==> src/rtl/time_set_ctrl_pkg.sv <==
// Shared types and constants for the clock time-setting controller.
package time_set_ctrl_pkg;

  localparam int unsigned H_W = 5;
  localparam int unsigned M_W = 6;
  localparam int unsigned S_W = 6;

  localparam logic [H_W-1:0] HOUR_MAX = 5'd23;
  localparam logic [M_W-1:0] MIN_MAX  = 6'd59;

  typedef enum logic [1:0] {
    RUN   = 2'd0,
    SET_H = 2'd1,
    SET_M = 2'd2
  } state_e;

  function automatic logic [H_W-1:0] inc_hour(input logic [H_W-1:0] v);
    return (v == HOUR_MAX) ? '0 : v + 5'd1;
  endfunction

  function automatic logic [M_W-1:0] inc_min(input logic [M_W-1:0] v);
    return (v == MIN_MAX) ? '0 : v + 6'd1;
  endfunction

endpackage

==> src/rtl/time_set_ctrl_btn_edge.sv <==
// Rising-edge detector for a synchronized button level: one-cycle pulse per press.
module btn_edge (
  input  logic clk,
  input  logic rst,
  input  logic i_level,
  output logic o_pulse
);

  logic r_level_q;

  always_ff @(posedge clk or posedge rst) begin
    if (rst) r_level_q <= 1'b0;
    else     r_level_q <= i_level;
  end

  assign o_pulse = i_level & ~r_level_q;

endmodule

==> src/rtl/time_set_ctrl.sv <==
// Time-setting controller: RUN -> SET_H -> SET_M -> RUN with shadow edit and load strobe.
// Optional inactivity auto-exit enabled by defining TIME_SET_AUTO_EXIT_EN.
import time_set_ctrl_pkg::*;

module time_set_ctrl #(
  parameter int unsigned TIMEOUT_S = 30
) (
  input  logic           clk,
  input  logic           rst,
  input  logic           tick_1hz,
  input  logic           btn_mode,
  input  logic           btn_inc,
  input  logic [H_W-1:0] cur_h,
  input  logic [M_W-1:0] cur_m,
  output logic           run_en,
  output logic           load,
  output logic [H_W-1:0] load_h,
  output logic [M_W-1:0] load_m,
  output logic [S_W-1:0] load_s,
  output logic           blink,
  output logic [1:0]     mode
);

  logic           w_mode_edge;
  logic           w_inc_edge;
  logic           w_timeout;
  state_e         r_state;
  state_e         w_next;
  logic [H_W-1:0] r_shadow_h;
  logic [M_W-1:0] r_shadow_m;
  logic           r_run_en;
  logic           r_load;
  logic           r_blink;

  btn_edge u_mode_edge (
    .clk     (clk),
    .rst     (rst),
    .i_level (btn_mode),
    .o_pulse (w_mode_edge)
  );

  btn_edge u_inc_edge (
    .clk     (clk),
    .rst     (rst),
    .i_level (btn_inc),
    .o_pulse (w_inc_edge)
  );

`ifdef TIME_SET_AUTO_EXIT_EN
  localparam int unsigned CNT_W = $clog2(TIMEOUT_S + 1);
  logic [CNT_W-1:0] r_idle_cnt;

  // Any button edge restarts the idle count; timeout only fires on an idle tick.
  assign w_timeout = (r_state != RUN) && !w_mode_edge && !w_inc_edge && tick_1hz &&
                     (r_idle_cnt == CNT_W'(TIMEOUT_S - 1));

  always_ff @(posedge clk or posedge rst) begin
    if (rst) begin
      r_idle_cnt <= '0;
    end else if (r_state == RUN || w_mode_edge || w_inc_edge || w_timeout) begin
      r_idle_cnt <= '0;
    end else if (tick_1hz) begin
      r_idle_cnt <= r_idle_cnt + 1'b1;
    end
  end
`else
  logic w_unused_timeout;
  assign w_unused_timeout = (TIMEOUT_S == 0);
  assign w_timeout        = 1'b0;
`endif

  always_comb begin
    w_next = r_state;
    if (w_mode_edge) begin
      case (r_state)
        RUN:     w_next = SET_H;
        SET_H:   w_next = SET_M;
        default: w_next = RUN;
      endcase
    end else if (w_timeout) begin
      w_next = RUN;
    end
  end

  always_ff @(posedge clk or posedge rst) begin
    if (rst) begin
      r_state    <= RUN;
      r_shadow_h <= '0;
      r_shadow_m <= '0;
      r_run_en   <= 1'b1;
      r_load     <= 1'b0;
      r_blink    <= 1'b0;
    end else begin
      r_state  <= w_next;
      r_run_en <= (w_next == RUN);
      // Only the mode-driven exit from SET_M commits; timeout exit discards the edit.
      r_load   <= w_mode_edge && (r_state == SET_M);

      if (w_mode_edge) begin
        if (r_state == RUN) begin
          r_shadow_h <= cur_h;
          r_shadow_m <= cur_m;
        end
      end else if (w_inc_edge) begin
        if (r_state == SET_H) r_shadow_h <= inc_hour(r_shadow_h);
        if (r_state == SET_M) r_shadow_m <= inc_min(r_shadow_m);
      end

      if (r_state == RUN || w_next == RUN) r_blink <= 1'b0;
      else if (tick_1hz)                   r_blink <= ~r_blink;
    end
  end

  assign run_en = r_run_en;
  assign load   = r_load;
  assign load_h = r_shadow_h;
  assign load_m = r_shadow_m;
  assign load_s = '0;
  assign blink  = r_blink;
  assign mode   = r_state;

endmodule

==> config.mk <==
export PLATFORM = asap7
export DESIGN_NAME = time_set_ctrl
export DESIGN_NICKNAME = d
export VERILOG_FILES = /design/src/rtl/time_set_ctrl_pkg.sv /design/src/rtl/time_set_ctrl_btn_edge.sv /design/src/rtl/time_set_ctrl.sv
export SDC_FILE = /design/constraint.sdc
export NUM_CORES = 1
export LEC_CHECK = 0
export BUFFER_PORTS_ARGS = -buffer_cell BUFx2_ASAP7_75t_R
export CAP_MARGIN = 30
export CORE_MARGIN = 1.5
export CORE_UTILIZATION = 30
export CORNER = TC
export CTS_CLUSTER_DIAMETER = 40
export DETAILED_ROUTE_END_ITERATION = 12
export PLACE_DENSITY = 0.51
export SLEW_MARGIN = 30
export SYNTH_ARGS = -nofsm -noshare
export SYNTH_HDL_FRONTEND = slang
export SYNTH_SLANG_ARGS = --single-unit
==> constraint.sdc <==
# times in ps, capacitances in fF
create_clock -name clk -period 590 [get_ports clk]
set_input_delay 29.5 -clock clk [delete_from_list [all_inputs] [get_ports clk]]
set_output_delay 29.5 -clock clk [all_outputs]
set_load 10 [all_outputs]
# --- After elaboration in Yosys (flattened, before gate mapping) ---
# Index checks and enable logic that the tools add are counted.
totals:
  word_cells: 44
  inputBits: 16
  reg_bits: 18
op_classes:
  add_sub_neg: 2
  n_reduce_logical: 10
  n_eq_ne: 5
  bitwise: 5
  muxes: 14
op_table:
  columns: ["cell", "count"]
  rows:
  - ["6-bit two-way mux", 5]
  - ["5-bit two-way mux", 5]
  - ["2-bit nonzero test", 4]
  - ["6-bit by 1-bit adder with 6-bit output, second input constant", 1]
  - ["6-bit == test, second input constant", 1]
  - ["3-bit AND reduction", 2]
  - ["5-bit by 1-bit adder with 5-bit output, second input constant", 1]
  - ["5-bit == test, second input constant", 1]
  - ["2-bit zero test", 2]
  - ["2-bit one-hot mux with 2 select lines", 1]
  - ["1-bit NOT", 3]
  - ["1-bit bitwise AND", 2]
  - ["2-bit by 1-bit == test with 1-bit output, second input constant", 1]
  - ["2-bit == test, second input constant", 1]
  - ["1-bit two-way mux", 2]
  - ["2-bit two-way mux", 1]
  - ["2-bit by 1-bit != test with 1-bit output, second input constant", 1]
  - ["1-bit logical AND", 1]
  - ["1-bit logical OR", 1]

# --- Logic depth before layout (Yosys ltp) ---
logic_depth:
  ltp_word: 6
  mapped_depth: 5

# --- Hierarchy ---
# From an unflattened synthesis, not the netlist that was laid out.
unflattened:
  hier_cells: 129
  hier_area_um2: 17.263
modules_own_cells:
  columns: ["module", "seq_area_each_um2", "cells_each", "area_each_um2", "n_inst"]
  rows:
  - ["time_set_ctrl", 6.065, 121, 16.038, 1]
  - ["btn_edge", 0.379, 4, 0.612, 2]

# --- Least setup slack after synthesis ---
# OpenSTA, ideal clock, no wires.
synth_timing:
  path_type: "reg-to-reg"
  start: "register u_mode_edge.r_level_q"
  end: "register r_shadow_m[0] (netlist: load_m[0])"
  t_arrival_ps: 223.2
  n_path_buf: 0
  setup_time_ps: 21.8
  path_slack_ps: 344.9
  synth_period_minus_slack_ps: 245.1
  stages_incl_launch_ff: 5
  path_cell_list: "DFFASRHQNx1 -> AND2x4 -> OR4x2 -> NAND2x1 -> OA211x2"
synth_via:
  elab_chain_cells: 4
  elab_cells_between_ends: 7
  classes_between: "eq/ne (1); mux (1); bitwise (2); reduce/logical (3)"
synth_rtl:
  columns: ["item", "line_no", "source"]
  rows:
  - ["from (decl)", "time_set_ctrl_btn_edge.sv:9", "logic r_level_q;"]
  - ["from (signal assigned)", "time_set_ctrl_btn_edge.sv:13", "else r_level_q <= i_level;"]
  - ["1-bit NOT (*)", "time_set_ctrl_btn_edge.sv:16", "assign o_pulse = i_level & ~r_level_q;"]
  - ["1-bit bitwise AND (*)", "time_set_ctrl_btn_edge.sv:16", null]
  - ["2-bit by 1-bit != test with 1-bit output (no source line) / 2-bit nonzero test (equally long branches)", null, null]
  - ["3-bit AND reduction (no source line)", null, null]
  - ["to (signal assigned)", "time_set_ctrl.sv:102", "r_shadow_m <= cur_m;"]
  - ["to (signal assigned)", "time_set_ctrl.sv:106", "if (r_state == SET_M) r_shadow_m <= inc_min(r_shadow_m);"]
  - ["to (decl)", "time_set_ctrl.sv:30", "logic [M_W-1:0] r_shadow_m;"]
# Every way passes the cells marked *; elsewhere a longest branch is shown, timed or not.
# A chain may end at the register's enable or synchronous reset.

# --- Worst setup path in the final report ---
# Ends and elaborated chain as after synthesis.

==> run summary <==
The flow ran to the end, and the final reports show no timing, DRC or antenna violations. After technology mapping, the gate count stands at 113. The slew at the pin closest to its max-slew limit was 162 ps. The synthesized netlist occupies a cell area of 15.8 um^2.

Based on the critical path, the design can be clocked at up to 3630 MHz. In this run the worst path has a maximum fanout of 18. Category of the worst setup path launch point: a flop. The sequential cell area was 6.82 um^2; the post-detailed-route wirelength per cell was 1.67 um. The largest incremental delay on the critical path was 83 ps; the post-detailed-placement half-perimeter wirelength was 275 um. The number of warning messages in the yosys log is 1, and the slack of the critical path is 315 ps.

The post-detailed-route DRC marker count came out at 0. The number of hold-slack violations in the final timing report is 0, and the remaining antenna violation count after routing is 0. The run gives 0.000118 W as the net switching power. The worst-case clock skew was 3.85 ps; the top-level port count was 38.

The xor-xnor portion of the synthesized cell area came out at 2.03%. CTS saw 18 sinks. The synthesized-area fraction occupied by ao, oa, aoi and oai cells is 26.1%. Setup repair after global routing left no endpoint under its margin. Summing all multi-input logic gate instances after layout gives 7.30 um^2. The logs give 43.2% for the sequential element share of the synthesized area and 567 um for the global-route wire length before repair. The total leakage power was 12.3 nW; the quantity of I/O buffers inserted on ports was 31. The sequential share of power was 31.1%; the overall track demand over capacity in global routing was 4.33%. The final critical path takes up 46.7% of the cycle. Number of pins exceeding their max-slew limit in the final report: 0. The tools report the effective utilization at floorplan as 31.1%.

Averaged over all synthesized cells, the footprint is 0.140 um^2. After synthesis, the largest family of logic cells by area is compound AO/OA/AOI/OAI gates. After synthesis, the share of flip-flops with an asynchronous set or reset is 100%. The simple-gate portion of the synthesized area came out at 18.1%. For the DRC violation total after the first TritonRoute iteration, the log shows 24. The setup total negative slack was 0 ps. The worst pin sits at a relative slew slack of 49.4%.

Prior to clock tree synthesis, the placed netlist has a worst setup slack of 318 ps. For the worst setup path, the data required time is 620 ps. STA puts the critical path data arrival time at 306 ps. The total wire length is 360 um. Largest delay contributor family on the critical path: simple AND/OR/NAND/NOR gates. The number of distinct standard cells referenced by the synthesized netlist was 32; the area overhead of the layout relative to synthesis was 28.8%. The run gives 0 as the number of max-cap violations. In this run the horizontal extent of the chip is 10.3 um. The logs give 3 for the total clock buffers created by CTS and 46 ps for the clock latency of the later-clocked register in the worst-skew pair.

The post-route netlist has 32.5% of its cells at a drive strength greater than 1. The routed layout has 1,224 vias. Of the total power, the share spent switching nets is 52.2%.

For the finished layout, the period the worst path requires is 275 ps. The run gives 1 as the number of H-tree levels. In this run the power density over the cells is 11,100 nW/um^2.

The logs give 0 for the setup fix buffers added after clock tree synthesis and 0.00143 V for the worst supply voltage drop on vdd. CTS placed an instance of BUFx2_ASAP7_75t_R at the clock tree root. Entering global routing, the biggest net connects 19 pins. From bottom edge to top edge, the die measures 10.3 um. The internal portion of the total power is 0.000108 W.

The setup path with the least slack is of type reg2reg. The logs give 180 for the net count of the finished layout and 9.9% for the relative contribution of the clock network to total power. The first detailed-routing pass took 3 iterations. For the final standard cell count with taps included and fillers excluded, the log shows 215. TritonCTS built the clock tree. The capturing element type of the critical path was a flop. After Yosys synthesis, full adders, half adders and majority gates account for 0% of the synthesized area. The flip-flop cell with the highest count after synthesis is DFFASRHQNx1_ASAP7_75t_R. The final count of negative-setup-slack endpoints was 0; the average vias per placed instance was 5.69. Combinational power share: 59.0%. In this run the deepest clock path goes through 2 buffers. On the critical path, the stage with the largest delay is an instance of DFFASRHQNx1_ASAP7_75t_R. The number of diodes added for antenna fixing came out at 0.

Summed over all layers, the global routing overflow is 0. The congestion estimate from routability-driven global placement came to 0.496. The logs give 105 um^2 for the total die area and 26 for the cell row count. Fill cells in the final layout number 293. After clock tree synthesis, the clock-pin slew on the worst setup and hold paths is 31 ps.

Traced cell by cell, the critical path runs through AND2x4 -> OR4x2 -> NAND2x1 -> OA211x2. In this run, placement finished with an instance count of 208. The number of global-route vias before repair was 1,174; the flip-flop and latch count after synthesis was 18. The worst hold path belongs to the class in2reg. The number of buffers and inverters on the critical path is 0.

The floorplan core area is 50.8 um^2.
cell families (layout without fill, tap and decap cells):
| family | after synthesis | after routing |
|---|---|---|
| compound gates | 34 | 34 |
| xor+xnor | 2 | 2 |
| buf+inv | 27 | 55 |
| flops | 18 | 18 |
| other cells | 2 | 24 |
| simple gates | 30 | 30 |
flip-flops by register name, indices dropped and copies added, names as in the netlist:
name / flops
load: 1
mode: 2
u_mode_edge.r_level_q: 1
blink: 1
load_h: 5
run_en: 1
load_m: 6
u_inc_edge.r_level_q: 1
cell type report:
type                       count  share of cell area [%]
clock buffer                   4                    1.94
inverter                      17                    3.80
multi-input combinational     66                    35.9
sequential                    18                    33.5
tap                           52                    7.46
tie                           24                    5.16
timing repair buffer          34                    12.2
worst reg2reg max path, stage delays in order (launching register included):
cell and delay, ps:
DFFASRHQNx1_ASAP7_75t_R 83, AND2x4_ASAP7_75t_R 44, OR4x2_ASAP7_75t_R 62, NAND2x1_ASAP7_75t_R 36, OA211x2_ASAP7_75t_R 36
per-stage QoR:
stage	total power [W]	cell area [um^2]	util, %	hold WS [ps]
floorplan	0.000183	16.8	-	19.1
global placement	0.000205	19.7	38.8	38.1
detailed placement	0.000205	19.7	38.8	38.5
CTS	0.000228	20.3	40.0	2.75
global route	0.000234	20.3	40.0	3.04
finish	0.000226	20.3	40.0	5.26
repair_timing:
action,in CTS,in global routing
endpoints found under the hold margin,2,0
hold buffers,3,0
gates resized for setup,0,0
path summary, 6_finish.rpt:
path	slack (ps)	cells past startpoint	end	start
worst max register to register	315	4	load_m[0]	u_mode_edge.r_level_q
worst min register to register	70	1	load_h[0]	load_h[0]
worst max-delay path	315	4	load_m[0]	u_mode_edge.r_level_q
min in group asynchronous	17	2	load_m[4]	rst
max in group asynchronous	504	2	run_en	rst
worst min-delay path	5	2	u_mode_edge.r_level_q	btn_mode
cells in the final DEF (no fill, tap or decap), drive strengths merged:
cell	count
AND2	3
AND3	7
AND4	1
AND5	1
AO21	8
AO22	7
AO221	2
AO222	1
AO32	5
AOI21	2
BUF	38
DFFASRHQN	18
INV	17
NAND2	6
NOR2	3
NOR3	1
OA21	1
OA211	1
OA22	2
OA31	1
OAI21	4
OR3	5
OR4	3
TIEHI	18
TIELO	6
XNOR2	1
XOR2	1
cell usage after synthesis (2+ instances only):
master	n	area [um^2]
OA22x2_ASAP7_75t_R	2	0.292
AO32x1_ASAP7_75t_R	5	0.583
DFFASRHQNx1_ASAP7_75t_R	18	6.82
AND2x2_ASAP7_75t_R	2	0.175
NOR2x1_ASAP7_75t_R	3	0.262
AND3x1_ASAP7_75t_R	7	0.612
OR4x1_ASAP7_75t_R	2	0.204
AO22x2_ASAP7_75t_R	2	0.292
NAND2x1_ASAP7_75t_R	6	0.525
INVx1_ASAP7_75t_R	16	0.700
AO22x1_ASAP7_75t_R	5	0.656
AOI21x1_ASAP7_75t_R	2	0.233
AO221x1_ASAP7_75t_R	2	0.292
OAI21x1_ASAP7_75t_R	4	0.467
OR3x1_ASAP7_75t_R	5	0.437
AO21x1_ASAP7_75t_R	8	0.700
BUFx2_ASAP7_75t_R	9	0.656
layer usage:
metal  global-route usage (%)  wire [um]  up-vias
M6                          0          0        0
M2                       9.31        142      671
M7                          0          0        -
M3                       8.15        165       59
M1                          -          -      471
M4                       2.02         30       23
M5                       1.72         22        0
power groups by stage:
stage / logic, W / clock network, W / registers, W
after floorplan: 0.000117 / 0 / 0.0000664
after global placement: 0.000134 / 0 / 0.0000713
after detailed placement: 0.000134 / 0 / 0.0000712
after CTS: 0.000135 / 0.0000233 / 0.0000702
after global routing: 0.000139 / 0.0000239 / 0.0000716
final: 0.000133 / 0.0000224 / 0.0000703
Power figures use the tool's default switching activity.
